**src/rtl/mem_ctrl_arbiter.sv**
```systemverilog
// rtl/mem_ctrl_arbiter.sv - two-master round-robin front end for a write-through cache and its RAM
//
// Ports:
//   clk, rst                    clock, asynchronous active-low reset
//   reqN_valid/ready/addr/      request channel of master N (N=0,1); ready is combinational
//   reqN_wdata/wr
//   rspN_valid/rdata            one-cycle completion pulse and read data to master N
//   cache_addr/wdata/wr_en/     cache lookup, write-hit update and read-miss fill
//   fill_en/rdata/hit
//   ram_addr/wdata/wr_en/rdata  backing RAM access
//   busy, grant_id              transaction in flight and the port that owns it
module mem_ctrl_arbiter #(
    parameter int ADDR_WIDTH  = 32,
    parameter int DATA_WIDTH  = 8,
    parameter int RAM_LATENCY = 2
) (
    input  logic                  clk,
    input  logic                  rst,
    input  logic                  req0_valid,
    output logic                  req0_ready,
    input  logic [ADDR_WIDTH-1:0] req0_addr,
    input  logic [DATA_WIDTH-1:0] req0_wdata,
    input  logic                  req0_wr,
    input  logic                  req1_valid,
    output logic                  req1_ready,
    input  logic [ADDR_WIDTH-1:0] req1_addr,
    input  logic [DATA_WIDTH-1:0] req1_wdata,
    input  logic                  req1_wr,
    output logic                  rsp0_valid,
    output logic [DATA_WIDTH-1:0] rsp0_rdata,
    output logic                  rsp1_valid,
    output logic [DATA_WIDTH-1:0] rsp1_rdata,
    output logic [ADDR_WIDTH-1:0] cache_addr,
    output logic [DATA_WIDTH-1:0] cache_wdata,
    output logic                  cache_wr_en,
    output logic                  cache_fill_en,
    input  logic [DATA_WIDTH-1:0] cache_rdata,
    input  logic                  cache_hit,
    output logic [ADDR_WIDTH-1:0] ram_addr,
    output logic [DATA_WIDTH-1:0] ram_wdata,
    output logic                  ram_wr_en,
    input  logic [DATA_WIDTH-1:0] ram_rdata,
    output logic                  busy,
    output logic                  grant_id
);
    localparam int CW = $clog2(RAM_LATENCY + 1);
    localparam logic [CW-1:0] CNT_LOAD = CW'(RAM_LATENCY - 1);
    localparam logic [CW-1:0] CNT_ONE  = CW'(1);

    typedef enum logic [1:0] {IDLE, LOOKUP, RAM_WAIT, RESPOND} state_t;

    state_t                state;
    logic                  last_grant;
    logic                  pick;
    logic                  accept;
    logic                  fin_hit;
    logic                  fin_ram;
    logic [DATA_WIDTH-1:0] fin_data;
    logic [ADDR_WIDTH-1:0] addr_q;
    logic [DATA_WIDTH-1:0] wdata_q;
    logic                  wr_q;
    logic [DATA_WIDTH-1:0] cache_wdata_q;
    logic [CW-1:0]         cnt;

    // On a tie the port not served last wins; otherwise whichever port is asking.
    always_comb begin
        pick = (req0_valid && req1_valid) ? ~last_grant : req1_valid;
    end

    assign req0_ready = (state == IDLE) && req0_valid && !pick;
    assign req1_ready = (state == IDLE) && req1_valid && pick;
    assign accept     = req0_ready || req1_ready;

    // The fill has to carry RAM data in the same cycle it arrives, so the fill
    // cycle bypasses the data register; the register then holds that value.
    assign cache_wdata = cache_fill_en ? ram_rdata : cache_wdata_q;

    always_comb begin
        fin_hit  = (state == LOOKUP) && !wr_q && cache_hit;
        fin_ram  = (state == RAM_WAIT) && (cnt == '0);
        fin_data = fin_hit ? cache_rdata : (wr_q ? '0 : ram_rdata);
    end

    always_ff @(posedge clk or negedge rst) begin
        if (!rst) begin
            state         <= IDLE;
            last_grant    <= 1'b1;
            addr_q        <= '0;
            wdata_q       <= '0;
            wr_q          <= 1'b0;
            cnt           <= '0;
            rsp0_valid    <= 1'b0;
            rsp0_rdata    <= '0;
            rsp1_valid    <= 1'b0;
            rsp1_rdata    <= '0;
            cache_addr    <= '0;
            cache_wdata_q <= '0;
            cache_wr_en   <= 1'b0;
            cache_fill_en <= 1'b0;
            ram_addr      <= '0;
            ram_wdata     <= '0;
            ram_wr_en     <= 1'b0;
            busy          <= 1'b0;
            grant_id      <= 1'b0;
        end else begin
            // Pulses and enables are registered for the state being entered.
            rsp0_valid    <= 1'b0;
            rsp1_valid    <= 1'b0;
            cache_wr_en   <= 1'b0;
            cache_fill_en <= 1'b0;
            ram_wr_en     <= 1'b0;

            case (state)
                IDLE: begin
                    if (accept) begin
                        addr_q        <= pick ? req1_addr : req0_addr;
                        wdata_q       <= pick ? req1_wdata : req0_wdata;
                        wr_q          <= pick ? req1_wr : req0_wr;
                        grant_id      <= pick;
                        last_grant    <= pick;
                        cache_addr    <= pick ? req1_addr : req0_addr;
                        cache_wdata_q <= pick ? req1_wdata : req0_wdata;
                        cache_wr_en   <= pick ? req1_wr : req0_wr;
                        busy          <= 1'b1;
                        state         <= LOOKUP;
                    end
                end
                LOOKUP: begin
                    if (!fin_hit) begin
                        cnt       <= CNT_LOAD;
                        ram_addr  <= addr_q;
                        ram_wdata <= wdata_q;
                        ram_wr_en <= wr_q;
                        // A one-cycle RAM wait is also the fill cycle.
                        cache_fill_en <= !wr_q && (CNT_LOAD == '0);
                        state     <= RAM_WAIT;
                    end
                end
                RAM_WAIT: begin
                    if (cnt != '0) begin
                        cnt           <= cnt - CNT_ONE;
                        cache_fill_en <= !wr_q && (cnt == CNT_ONE);
                    end else if (!wr_q) begin
                        cache_wdata_q <= ram_rdata;
                    end
                end
                RESPOND: begin
                    busy  <= 1'b0;
                    state <= IDLE;
                end
                default: state <= IDLE;
            endcase

            if (fin_hit || fin_ram) begin
                state <= RESPOND;
                if (grant_id) begin
                    rsp1_valid <= 1'b1;
                    rsp1_rdata <= fin_data;
                end else begin
                    rsp0_valid <= 1'b1;
                    rsp0_rdata <= fin_data;
                end
            end
        end
    end
endmodule
```
**config.mk**
```make
export PLATFORM = ihp-sg13g2
export DESIGN_NAME = mem_ctrl_arbiter
export DESIGN_NICKNAME = d
export VERILOG_FILES = /design/src/rtl/mem_ctrl_arbiter.sv
export SDC_FILE = /design/constraint.sdc
export NUM_CORES = 1
export LEC_CHECK = 0
export BUFFER_PORTS_ARGS = -buffer_cell sg13g2_buf_4
export CAP_MARGIN = 30
export CORE_AREA = 24 24 140 189
export DETAILED_ROUTE_END_ITERATION = 16
export DIE_AREA = 0 0 164 213
export PLACE_DENSITY = 0.86
export SLEW_MARGIN = 20
export SYNTH_ARGS = -nofsm -noshare
export SYNTH_HDL_FRONTEND = slang
export SYNTH_SLANG_ARGS = --single-unit
```
**constraint.sdc**
```tcl
create_clock -name clk -period 1.99 [get_ports clk]
set_input_delay 0.0995 -clock clk [delete_from_list [all_inputs] [get_ports clk]]
set_output_delay 0.0995 -clock clk [all_outputs]
set_load 0.02 [all_outputs]
```
==> impl_metrics.prom, run 1 <==
# TYPE chip_impl_metric gauge
chip_impl_info{name="status",value="finished, violations left"} 1
chip_impl_info{name="failed_checks",value="max-fanout violations"} 1
chip_impl_metric{name="area_growth",unit="%"} 44.81
chip_impl_metric{name="nets",unit=""} 802
chip_impl_metric{name="wl_metal4",unit="um"} 511
chip_impl_metric{name="nWellTaps",unit=""} 0
chip_impl_metric{name="place.detailed.hpwl",unit="mm"} 19.98
chip_impl_metric{name="place.port_buffers",unit=""} 207
chip_impl_metric{name="metal3_length",unit="mm"} 11.06
chip_impl_metric{name="synth.net_count",unit=""} 509
chip_impl_metric{name="number_of_synthesis_warnings",unit=""} 1
chip_impl_metric{name="cts.clk_slew.worst_paths",unit="ps"} 20
chip_impl_metric{name="period_share",unit="%"} 82.11
chip_impl_metric{name="routed-via-count",unit=""} 4291
chip_impl_info{name="critical_path_class",value="flip-flop to flip-flop"} 1
chip_impl_metric{name="postSynthRegisterBits",unit=""} 117
chip_impl_metric{name="remaining_drcs",unit=""} 0
chip_impl_metric{name="netlist_area",unit="um^2"} 10110
chip_impl_metric{name="metal2_length",unit="mm"} 14.45
chip_impl_metric{name="netlist_instances",unit=""} 406
chip_impl_metric{name="irDropWorstVdd",unit="V"} 0.01862
chip_impl_metric{name="cts.sink_count",unit=""} 117
chip_impl_metric{name="ios",unit=""} 208
chip_impl_metric{name="max_slew_headroom",unit="%"} 75.81
chip_impl_metric{name="layout.core_utilization",unit="%"} 77.83
chip_impl_metric{name="fp.coreArea",unit="um^2"} 18800
chip_impl_info{name="synth.top_cells.by_area",value="dfrbpq_1 (57%), mux2_1 (26%), buf_8 (2.6%)"} 1
chip_impl_metric{name="fraction_of_synthesized_cell_area_in_xor_and_xnor_cells",unit="%"} 0
chip_impl_metric{name="crit_path_max_fanout",unit=""} 8
chip_impl_metric{name="htree_num_levels",unit=""} 5
chip_impl_info{name="synth_top_cells_by_count",value="mux2_1 (144), dfrbpq_1 (117), nand2_1 (13), nand3_1 (13), nor2_1 (13)"} 1
chip_impl_metric{name="detail-route-antenna-nets",unit=""} 0
chip_impl_metric{name="area.sequential",unit="um^2"} 5732
chip_impl_metric{name="antenna_cells_inserted",unit=""} 0
chip_impl_metric{name="global_route_wire_length_before_repair",unit="mm"} 37.59
chip_impl_metric{name="clock_period_minus_worst_slack",unit="ps"} 1634
chip_impl_metric{name="avgViaCountPerCell",unit=""} 6.061
chip_impl_metric{name="grt_util_all_layers",unit="%"} 10.08
chip_impl_metric{name="post-cts-setup-buffers",unit=""} 0
chip_impl_info{name="hold_class",value="primary input to flip-flop"} 1
chip_impl_metric{name="seq_area_frac_synth",unit="%"} 56.71
chip_impl_metric{name="clock_latency",unit="ps"} 370
chip_impl_metric{name="initial_cell_density_of_the_core",unit="%"} 53.75
chip_impl_metric{name="timing.hold.ws",unit="ps"} 24.19
chip_impl_metric{name="grt_pass1_vias",unit=""} 4462
chip_impl_info{name="cts-root-buf",value="buf_8"} 1
chip_impl_metric{name="totalNegativeSetupSlack",unit="ps"} 0
chip_impl_metric{name="avgRoutedWirePerCell",unit="um"} 36.76
chip_impl_metric{name="tritoncts.num_buffers",unit=""} 49
chip_impl_metric{name="cp_data_arrival_time",unit="ps"} 1880
chip_impl_info{name="synthMostInstantiatedCell",value="mux2_1"} 1
chip_impl_metric{name="number_of_pins_exceeding_their_max_slew_limit_in_the_final_report",unit=""} 0
chip_impl_metric{name="final_hold_viol_count",unit=""} 0
chip_impl_metric{name="synthSimpleGateAreaFrac",unit="%"} 7.451
chip_impl_metric{name="multi_input_gate_area_in_the_final_layout",unit="um^2"} 3674
chip_impl_metric{name="antenna_violations_before_repair",unit=""} 0
chip_impl_metric{name="number_of_drc_markers_in_iteration_0",unit=""} 304
chip_impl_metric{name="std_cell_rows",unit=""} 43
chip_impl_metric{name="drv_fanout",unit=""} 1
chip_impl_info{name="cts_tree",value="done"} 1
chip_impl_metric{name="maxCapViolCount",unit=""} 0
chip_impl_info{name="synth_comb_area_leader",value="multiplexers"} 1
chip_impl_metric{name="share_of_post_route_cells_with_drive_strength_above_1",unit="%"} 38.28
chip_impl_info{name="crit-reg2reg-launch",value="state[0]"} 1
chip_impl_metric{name="routed_wirelength",unit="mm"} 26.02
chip_impl_metric{name="p_per_area",unit="nW/um^2"} 875.0
chip_impl_metric{name="worst_clock_skew",unit="ps"} 7.160
chip_impl_info{name="cp-end-kind",value="flip-flop"} 1
chip_impl_metric{name="design.die.area",unit="um^2"} 34930
chip_impl_metric{name="timing_worst_slew_pin_value",unit="ps"} 606.4
chip_impl_metric{name="whs_path_depth",unit=""} 3
chip_impl_metric{name="worstRegToRegCells",unit=""} 6
chip_impl_info{name="critPathLaunch",value="state[0]"} 1
chip_impl_metric{name="total_leakage_power",unit="uW"} 0.4295
chip_impl_metric{name="synth_compound_area_share",unit="%"} 3.052
chip_impl_metric{name="muxShareOfSynthArea",unit="%"} 25.85
chip_impl_metric{name="fp.dieW",unit="um"} 164
chip_impl_info{name="grt_setup_unrepaired",value="no"} 1
chip_impl_metric{name="clockBufferDepth",unit=""} 3
chip_impl_metric{name="syn_avg_cell_area",unit="um^2"} 24.89
chip_impl_metric{name="fmaxAchievable",unit="MHz"} 612.0
chip_impl_metric{name="setup_viol",unit=""} 0
chip_impl_metric{name="grt-ovfl-total",unit=""} 0
chip_impl_metric{name="dr.pass1.iters",unit=""} 4
chip_impl_metric{name="cell_variety_after_synth",unit=""} 27
chip_impl_info{name="ys.flop_type",value="dfrbpq_1"} 1
chip_impl_metric{name="fill_cells",unit=""} 660
chip_impl_metric{name="die_height",unit="um"} 213
chip_impl_info{name="worst_setup_path_start_kind",value="flip-flop"} 1
chip_impl_metric{name="cp_data_required_time",unit="ps"} 2230
chip_impl_info{name="synth_largest_area_cell",value="dfrbpq_1"} 1
chip_impl_metric{name="grt_max_degree",unit=""} 17
chip_impl_metric{name="gp_congestion",unit=""} 0.5767
chip_impl_info{name="hold_start",value="req0_addr[30]"} 1
chip_impl_metric{name="area_share_of_the_largest_cell_type_after_synthesis",unit="%"} 56.71
[critical path, stage by stage (launching register included)]
cell      delay [ps]
dfrbpq_1         190
buf_1            160
nor2b_2          210
nor2b_1          330
buf_2            240
buf_2            180
mux2_1           200
[placed cells by master (no fill, tap or decap), types with 3 or more instances in the layout]
master / instances
inv_1: 22
nand2_1: 13
nor2b_2: 4
buf_1: 46
o21ai_1: 3
mux2_1: 144
and3_1: 9
nor2b_1: 4
nor4_1: 8
nand2b_1: 3
dfrbpq_1: 117
dlygate4sd3_1: 13
nor2_1: 13
and2_1: 3
buf_8: 33
a221oi_1: 8
nand3_1: 13
or2_1: 3
buf_16: 16
a21oi_1: 3
buf_2: 6
nor2_2: 3
buf_4: 207
a21o_1: 10
[registers in the layout (all words and copies together), names as in the netlist]
register,count
rsp0_valid,1
cache_fill_en,1
ram_addr,32
wdata_q,8
addr_q,32
ram_wr_en,1
busy,1
last_grant,1
cache_wr_en,1
cnt,2
ram_wdata,8
rsp1_valid,1
grant_id,1
rsp1_rdata,8
state,2
wr_q,1
cache_wdata_q,8
rsp0_rdata,8
[power by group]
group / internal [uW] / switching [uW]
clock: 2390 / 947
sequential: 4780 / 516
combinational: 2300 / 1870
[timing repair]
item	in CTS	in global routing
hold buffers	13	0
endpoints found under the hold margin	9	0
gates resized for setup	0	0
setup endpoints to repair	0	0
[cell families after synthesis]
kind of cell    Yosys count
mux                     144
flops                   117
buf+inv                  41
simple gates             79
compound gates           25
[layer usage]
layer	vias to the layer above	GRT usage (%)	share of wire [%]
Metal3	88	14.53	42
Metal5	-	0	0.027
Metal1	2144	-	-
Metal4	2	0.1285	2.0
Metal2	2057	26.99	56
[metrics by stage]
| stage | area (um^2) | cells | total power [uW] | setup WS [ps] |
|---|---|---|---|---|
| 2_1_floorplan | 10110 | 406 | 7649 | 1027 |
| 3_3_place_gp | 12860 | 635 | 9226 | 485.6 |
| 3_5_place_dp | 12860 | 635 | 9359 | 386.8 |
| 4_1_cts | 14640 | 708 | 12830 | 360.7 |
| 5_1_grt | 14640 | 708 | 13280 | 257.9 |
| 6_report | 14640 | 708 | 12810 | 356.0 |
[final cells by class]
type / count / area share (%)
timing repair buffer: 272 / 24.63
clock buffer: 49 / 10.28
clock inverter: 11 / 0.4091
multi-input combinational: 248 / 25.11
inverter: 11 / 0.4091
sequential: 117 / 39.16
[worst paths after layout]
| check | end | slack (ps) |
|---|---|---|
| max | ram_addr[19] | 360 |
| min | addr_q[30] | 20 |
| max reg2reg | ram_addr[19] | 360 |
| min reg2reg | ram_wdata[3] | 310 |
| max in group asynchronous | ram_addr[1] | 1010 |
| min in group asynchronous | rsp0_rdata[0] | 340 |
Power figures use the tool's default switching activity.
==> inputs of run 2 (changes only) <==
Settings changed: ABC_AREA set to 1, CORE_AREA 24 24 140 189 to 24 24 151 204, DIE_AREA 0 0 164 213 to 0 0 175 228, PLACE_DENSITY 0.86 to 0.77.
Clock period 1.99 ns to 1.45 ns, I/O delays scaled along.
==> impl_metrics.prom, run 2 <==
# TYPE chip_impl_metric gauge
chip_impl_info{name="layout_common_cells",value="buf_4 (207), dfrbpq_1 (116), nand2_1 (109)"} 1
chip_impl_metric{name="detail-route-antenna-nets",unit=""} 0
chip_impl_metric{name="total_leakage_power",unit="uW"} 0.5652
chip_impl_metric{name="std_cell_rows",unit=""} 46
chip_impl_metric{name="timing_worst_slew_pin_value",unit="ps"} 310.3
chip_impl_metric{name="nWellTaps",unit=""} 0
chip_impl_info{name="hold_class",value="primary input to flip-flop"} 1
chip_impl_metric{name="clock_latency",unit="ps"} 370
chip_impl_metric{name="netlist_area",unit="um^2"} 10140
chip_impl_metric{name="number_of_pins_exceeding_their_max_slew_limit_in_the_final_report",unit=""} 0
chip_impl_metric{name="seqPwrFrac",unit="%"} 40.6
chip_impl_metric{name="routed_wirelength",unit="mm"} 30.86
chip_impl_metric{name="design.die.area",unit="um^2"} 39900
chip_impl_info{name="cp_slowest_cell",value="dlygate4sd3_1"} 1
chip_impl_metric{name="cts.sink_count",unit=""} 117
chip_impl_info{name="failed_checks",value="max-fanout violations"} 1
chip_impl_metric{name="final_area",unit="um^2"} 16060
chip_impl_metric{name="placed_area",unit="um^2"} 12980
chip_impl_metric{name="worst_slack",unit="ps"} 70.04
chip_impl_metric{name="setup_viol",unit=""} 0
chip_impl_info{name="grt_setup_unrepaired",value="no"} 1
chip_impl_info{name="synthMostInstantiatedCell",value="dfrbpq_1"} 1
chip_impl_metric{name="totalNegativeSetupSlack",unit="ps"} 0
chip_impl_metric{name="p_int",unit="uW"} 12470
chip_impl_metric{name="postSynthRegisterBits",unit=""} 117
chip_impl_metric{name="area_share_of_the_largest_cell_type_after_synthesis",unit="%"} 56.54
chip_impl_metric{name="clockBufferDepth",unit=""} 3
chip_impl_info{name="ys.flop_type",value="dfrbpq_1"} 1
chip_impl_info{name="cp-end-kind",value="flip-flop"} 1
chip_impl_info{name="worstPathCellList",value="inv_2 > nand2_1 > nand2_2 > buf_8 > buf_2 > nand2b_1 > o21ai_1 > dlygate4sd3_1 > a21oi_2"} 1
chip_impl_info{name="critical_path_class",value="flip-flop to flip-flop"} 1
chip_impl_metric{name="ios",unit=""} 208
chip_impl_metric{name="maxCapViolCount",unit=""} 0
chip_impl_metric{name="max_slew_headroom",unit="%"} 87.63
chip_impl_metric{name="global_route_wire_length_before_repair",unit="mm"} 45.63
chip_impl_metric{name="routed-via-count",unit=""} 5637
chip_impl_info{name="worst_setup_path_start_kind",value="flip-flop"} 1
chip_impl_metric{name="place.port_buffers",unit=""} 207
chip_impl_metric{name="nets",unit=""} 1072
chip_impl_metric{name="grt_pass1_vias",unit=""} 5795
chip_impl_metric{name="number_of_drc_markers_in_iteration_0",unit=""} 394
chip_impl_metric{name="drv_fanout",unit=""} 1
chip_impl_info{name="synth.top_cells.by_area",value="dfrbpq_1 (57%), o21ai_1 (8.1%), nand2_1 (7.8%)"} 1
chip_impl_metric{name="worst_clock_skew",unit="ps"} 18.61
chip_impl_metric{name="fp.coreArea",unit="um^2"} 22030
chip_impl_metric{name="power_frac_comb",unit="%"} 33.4
chip_impl_metric{name="grt_max_degree",unit=""} 17
chip_impl_metric{name="remaining_drcs",unit=""} 0
chip_impl_metric{name="synth.net_count",unit=""} 681
chip_impl_metric{name="placement.setup.worst_slack",unit="ps"} 179.9
chip_impl_metric{name="final_hold_viol_count",unit=""} 0
chip_impl_metric{name="irDropWorstVdd",unit="V"} 0.02715
chip_impl_info{name="synth_top_cells_by_count",value="dfrbpq_1 (117), nand2_1 (109), o21ai_1 (90)"} 1
chip_impl_metric{name="cts.clk_slew.worst_paths",unit="ps"} 20
chip_impl_metric{name="number_of_synthesis_warnings",unit=""} 1
chip_impl_metric{name="power.share.clock",unit="%"} 26.0
chip_impl_metric{name="antenna_cells_inserted",unit=""} 0
chip_impl_metric{name="tritoncts.num_buffers",unit=""} 49
chip_impl_metric{name="period_share",unit="%"} 95.17
chip_impl_metric{name="die_height",unit="um"} 228
chip_impl_metric{name="metal3_length",unit="mm"} 13.34
chip_impl_metric{name="grt-ovfl-total",unit=""} 0
chip_impl_metric{name="switching_power",unit="uW"} 5207
chip_impl_info{name="cts-root-buf",value="buf_8"} 1
chip_impl_metric{name="initial_cell_density_of_the_core",unit="%"} 46.01
chip_impl_metric{name="wl_metal4",unit="mm"} 1.673
chip_impl_metric{name="netlist_instances",unit=""} 578
chip_impl_metric{name="syn_avg_cell_area",unit="um^2"} 17.54
chip_impl_info{name="mostFrequentLayoutCell",value="buf_4"} 1
chip_impl_metric{name="final_cells",unit=""} 978
chip_impl_metric{name="dpl.cell_count",unit=""} 826
chip_impl_metric{name="crit_path_max_fanout",unit=""} 8
chip_impl_metric{name="grt_util_all_layers",unit="%"} 10.36
chip_impl_metric{name="fp.dieW",unit="um"} 175
chip_impl_info{name="cts_tree",value="done"} 1
chip_impl_info{name="synth_largest_area_cell",value="dfrbpq_1"} 1
chip_impl_metric{name="htree_num_levels",unit=""} 5
chip_impl_metric{name="total_power",unit="uW"} 17680
chip_impl_metric{name="area_growth",unit="%"} 58.40
chip_impl_metric{name="cp_data_required_time",unit="ps"} 1690
chip_impl_metric{name="gp_congestion",unit=""} 0.6150
chip_impl_metric{name="fill_cells",unit=""} 864
chip_impl_metric{name="avgRoutedWirePerCell",unit="um"} 31.55
chip_impl_metric{name="metal2_length",unit="mm"} 15.82
chip_impl_metric{name="cp_data_arrival_time",unit="ps"} 1620
chip_impl_metric{name="netSwitchingFraction",unit="%"} 29.46
chip_impl_metric{name="cpPeakStageDelay",unit="ps"} 420
chip_impl_metric{name="share_of_post_route_cells_with_drive_strength_above_1",unit="%"} 32.31
chip_impl_metric{name="cell_variety_after_synth",unit=""} 25
chip_impl_metric{name="clock_period_minus_worst_slack",unit="ps"} 1380
chip_impl_metric{name="dr.pass1.iters",unit=""} 4
chip_impl_metric{name="place.detailed.hpwl",unit="mm"} 21.17
chip_impl_metric{name="fmaxAchievable",unit="MHz"} 724.7
chip_impl_metric{name="avgViaCountPerCell",unit=""} 5.764
chip_impl_info{name="biggestRegsByFlops",value="addr_q x32, ram_addr x32"} 1
chip_impl_info{name="status",value="finished, violations left"} 1
chip_impl_metric{name="antenna_violations_before_repair",unit=""} 0
chip_impl_metric{name="p_per_area",unit="nW/um^2"} 1101
chip_impl_metric{name="seq_area_frac_synth",unit="%"} 56.54
run 2: changes by cell type after synthesis, sizes merged, moves of 12 or more:
cell,before,now
o21ai,3,90
a21oi,3,50
nand2,13,116
inv,11,61
nand2b,4,30
mux2,144,8
nor2,16,48
a22oi,1,13
run 2: final timing paths:
path	from	endpoint	slack, ps	cells past startpoint
worst max-delay path	last_grant	addr_q[14]	70	9
max in group asynchronous	rst	rsp1_valid	580	4
min in group asynchronous	rst	addr_q[17]	400	3
worst min-delay path	req0_wdata[2]	wdata_q[2]	30	5
worst min register to register	cnt[1]	cache_fill_en	280	1
worst max register to register	last_grant	addr_q[14]	70	9
run 2: power groups by stage:
stage | clock [uW] | combinational, uW | sequential [uW]
floorplan | 0 | 2710 | 7640
global placement | 0 | 5290 | 7110
detailed placement | 0 | 5440 | 7160
CTS | 4600 | 5770 | 7150
global route | 4810 | 6390 | 7290
finish | 4590 | 5910 | 7180
run 2: cell type report:
type                            instances  area (um^2)  share of cell area [%]
Clock inverter                         11        59.88                  0.3729
Multi-Input combinational cell        366         3284                   20.45
Clock buffer                           49         1504                   9.367
Inverter                               61        359.3                   2.237
Timing Repair Buffer                  374         5117                   31.86
Sequential cell                       117         5734                   35.71
run 2: logic make-up (layout without fill, tap and decap cells):
kind of cell	count (synthesis)	count (layout)	share of synthesized area (%)
simple gates	204	204	15.73
compound gates	154	154	15.17
flops	117	117	56.54
buf+inv	95	495	11.12
mux	8	8	1.432
run 2: routing by layer:
| metal | vias up | GRT usage [%] | share of wire (%) |
|---|---|---|---|
| Metal1 | 2762 | - | - |
| Metal2 | 2684 | 26.45 | 51 |
| Metal3 | 188 | 15.40 | 43 |
| Metal4 | 3 | 0.9520 | 5.4 |
| Metal5 | - | 0 | 0.091 |
run 2: metrics by stage:
step | util [%] | hold WS (ps)
finish | 72.88 | 30.47
global placement | 58.93 | 245.7
floorplan | - | 169.5
detailed placement | 58.93 | 267.8
CTS | 72.47 | 2.717
global route | 72.88 | 1.293
run 2: what timing repair did:
action / CTS / global route
setup buffers: 0 / 3
hold endpoints to repair: 59 / 6
endpoints found under the setup margin: 0 / 20
resized for setup: 0 / 7
hold buffers: 87 / 2
run 2: worst max-delay path, delay by kind of cell (launching register included):
kind,cells,cell delay (ps)
buffers and inverters,4,690
and+or+nand+nor,3,280
DFF,1,170
AOI/OAI and AO/OA,2,130
==> inputs of run 3 (changes only) <==
Settings changed: ABC_AREA 1 to not set, PLACE_DENSITY 0.77 to 0.76.
==> impl_metrics.prom, run 3 (synthesis gave the netlist of run 1 again) <==
# TYPE chip_impl_metric gauge
chip_impl_info{name="status",value="finished, violations left"} 1
chip_impl_info{name="failed_checks",value="max-fanout violations"} 1
chip_impl_metric{name="routed_wirelength",unit="mm"} 25.70
chip_impl_metric{name="tritoncts.num_buffers",unit=""} 49
chip_impl_metric{name="nWellTaps",unit=""} 0
chip_impl_info{name="hold_start",value="cache_hit"} 1
chip_impl_metric{name="crit_path_max_fanout",unit=""} 6
chip_impl_metric{name="detail-route-antenna-nets",unit=""} 0
chip_impl_metric{name="fmaxAchievable",unit="MHz"} 738.9
chip_impl_metric{name="gp_congestion",unit=""} 0.6145
chip_impl_info{name="crit-reg2reg-launch",value="state[0]"} 1
chip_impl_metric{name="r2r_setup_slack",unit="ps"} 100
chip_impl_metric{name="area_growth",unit="%"} 51.47
chip_impl_metric{name="routed-via-count",unit=""} 4358
chip_impl_metric{name="totalNegativeSetupSlack",unit="ps"} 0
chip_impl_metric{name="clock_latency",unit="ps"} 360
chip_impl_metric{name="p_per_area",unit="nW/um^2"} 1151
chip_impl_info{name="cts_tree",value="done"} 1
chip_impl_metric{name="total_leakage_power",unit="uW"} 0.5985
chip_impl_metric{name="number_of_drc_markers_in_iteration_0",unit=""} 188
chip_impl_metric{name="number_of_pins_exceeding_their_max_slew_limit_in_the_final_report",unit=""} 0
chip_impl_metric{name="period_share",unit="%"} 93.34
chip_impl_info{name="layout_common_cells",value="buf_4 (209), mux2_1 (144), dfrbpq_1 (117)"} 1
chip_impl_metric{name="antenna_violations_before_repair",unit=""} 0
chip_impl_metric{name="remaining_drcs",unit=""} 0
chip_impl_metric{name="placement.setup.worst_slack",unit="ps"} 227.1
chip_impl_metric{name="metal2_length",unit="mm"} 13.63
chip_impl_metric{name="grt-ovfl-total",unit=""} 0
chip_impl_metric{name="whs_path_depth",unit=""} 5
chip_impl_metric{name="initial_cell_density_of_the_core",unit="%"} 45.87
chip_impl_metric{name="drv_fanout",unit=""} 1
chip_impl_metric{name="share_of_post_route_cells_with_drive_strength_above_1",unit="%"} 36.44
chip_impl_metric{name="avgRoutedWirePerCell",unit="um"} 34.17
chip_impl_metric{name="cp_data_arrival_time",unit="ps"} 1600
chip_impl_metric{name="design.die.area",unit="um^2"} 39900
chip_impl_metric{name="worst_clock_skew",unit="ps"} 5.262
chip_impl_metric{name="avgViaCountPerCell",unit=""} 5.795
chip_impl_info{name="worst_setup_path_start_kind",value="flip-flop"} 1
chip_impl_metric{name="maxCapViolCount",unit=""} 0
chip_impl_metric{name="global_route_wire_length_before_repair",unit="mm"} 38.25
chip_impl_metric{name="max_slew_headroom",unit="%"} 85.61
chip_impl_info{name="worst_hold_endpoint",value="cnt[1]"} 1
chip_impl_metric{name="worst_slack",unit="ps"} 96.57
chip_impl_metric{name="die_height",unit="um"} 228
chip_impl_metric{name="cts.clk_slew.worst_paths",unit="ps"} 20
chip_impl_metric{name="nets",unit=""} 846
chip_impl_info{name="critical_path_class",value="flip-flop to flip-flop"} 1
chip_impl_metric{name="grt_pass1_vias",unit=""} 4819
chip_impl_metric{name="timing_worst_slew_pin_value",unit="ps"} 360.7
chip_impl_info{name="cp-end-kind",value="flip-flop"} 1
chip_impl_metric{name="dr.pass1.iters",unit=""} 6
chip_impl_metric{name="clockBufferDepth",unit=""} 3
chip_impl_metric{name="antenna_cells_inserted",unit=""} 0
chip_impl_info{name="cts-root-buf",value="buf_8"} 1
chip_impl_metric{name="grt_max_degree",unit=""} 17
chip_impl_metric{name="ios",unit=""} 208
chip_impl_info{name="reg2reg_to",value="addr_q[2]"} 1
chip_impl_metric{name="worstRegToRegCells",unit=""} 7
chip_impl_info{name="mostFrequentLayoutCell",value="buf_4"} 1
chip_impl_metric{name="cp_data_required_time",unit="ps"} 1690
chip_impl_metric{name="clock_period_minus_worst_slack",unit="ps"} 1353
chip_impl_metric{name="place.port_buffers",unit=""} 207
chip_impl_metric{name="htree_num_levels",unit=""} 5
chip_impl_metric{name="wl_metal4",unit="um"} 559
chip_impl_info{name="biggestRegsByFlops",value="addr_q x32, ram_addr x32"} 1
chip_impl_metric{name="irDropWorstVdd",unit="V"} 0.02532
chip_impl_info{name="hold_class",value="primary input to flip-flop"} 1
chip_impl_metric{name="place.detailed.hpwl",unit="mm"} 19.72
chip_impl_metric{name="final_hold_viol_count",unit=""} 0
chip_impl_metric{name="std_cell_rows",unit=""} 46
chip_impl_metric{name="cts.sink_count",unit=""} 117
chip_impl_info{name="grt_setup_unrepaired",value="no"} 1
chip_impl_metric{name="metal3_length",unit="mm"} 11.51
chip_impl_metric{name="grt_util_all_layers",unit="%"} 8.705
chip_impl_metric{name="fp.coreArea",unit="um^2"} 22030
chip_impl_metric{name="fp.dieW",unit="um"} 175
chip_impl_metric{name="setup_viol",unit=""} 0
[run 3: changes by cell type in the layout (fill, tap and decap cells not counted), sizes merged, moves of 12 or more]
cell and change:
nand2b -26, a21oi -47, mux2 +136, o21ai -87, inv -50, nor2 -32
nand2 -103, a22oi -12, dlygate4sd3 -42, buf -16
[run 3: repair_timing]
action / 4_1_cts / 5_1_grt
gates resized for setup: 1 / 1
endpoints found under the hold margin: 26 / 5
setup buffers: 0 / 2
cloned: 0 / 0
endpoints found under the setup margin: 1 / 10
hold buffers: 42 / 5
[run 3: worst max-delay path by stage]
stage                     from            end  slack, ps  cells after the start
floorplan           last_grant     addr_q[10]        490                      7
global placement      state[1]     addr_q[26]        280                      4
detailed placement    state[1]  rsp0_rdata[1]        230                      5
CTS                 last_grant     req0_ready          4                      6
global route        last_grant     req0_ready         20                      6
finish                state[0]      addr_q[2]        100                      7
[run 3: cell type report]
| type | instances | area (um^2) |
|---|---|---|
| flip-flops and latches | 117 | 5732 |
| clock inverters | 11 | 59.88 |
| repair buffers | 316 | 4278 |
| inverters | 11 | 59.88 |
| fillers | 885 | 6726 |
| multi-input cells | 248 | 3674 |
| clock buffers | 49 | 1504 |
[run 3: critical path, stage by stage (launching register included)]
cell and delay, ps:
dfrbpq_1 200, buf_1 130, nor2_2 100, nand2b_1 90, buf_1 140, nand2_1 80, nand3_1 100, dlygate4sd3_1 400
[run 3: routing by layer]
layer   share of wire, %  vias to the layer above  track usage [%]
Metal5                 0                        -                0
Metal4               2.2                        0           0.3808
Metal3                45                       65            13.73
Metal2                53                     2053            21.64
Metal1                 -                     2240                -
[run 3: where the power goes]
part | switching (uW) | internal (uW)
logic | 2510 | 3270
clock network | 1290 | 3280
registers | 704 | 6560
[run 3: through the flow]
step	util [%]	hold slack [ps]	instances	area [um^2]	total power [uW]
floorplan	-	169.5	406	10110	10500
global placement	58.79	254.3	643	12950	12760
detailed placement	58.79	253.2	643	12950	12890
CTS	69.01	1.279	745	15210	17680
global route	69.47	3.090	752	15310	18330
finish	69.47	17.16	752	15310	17620
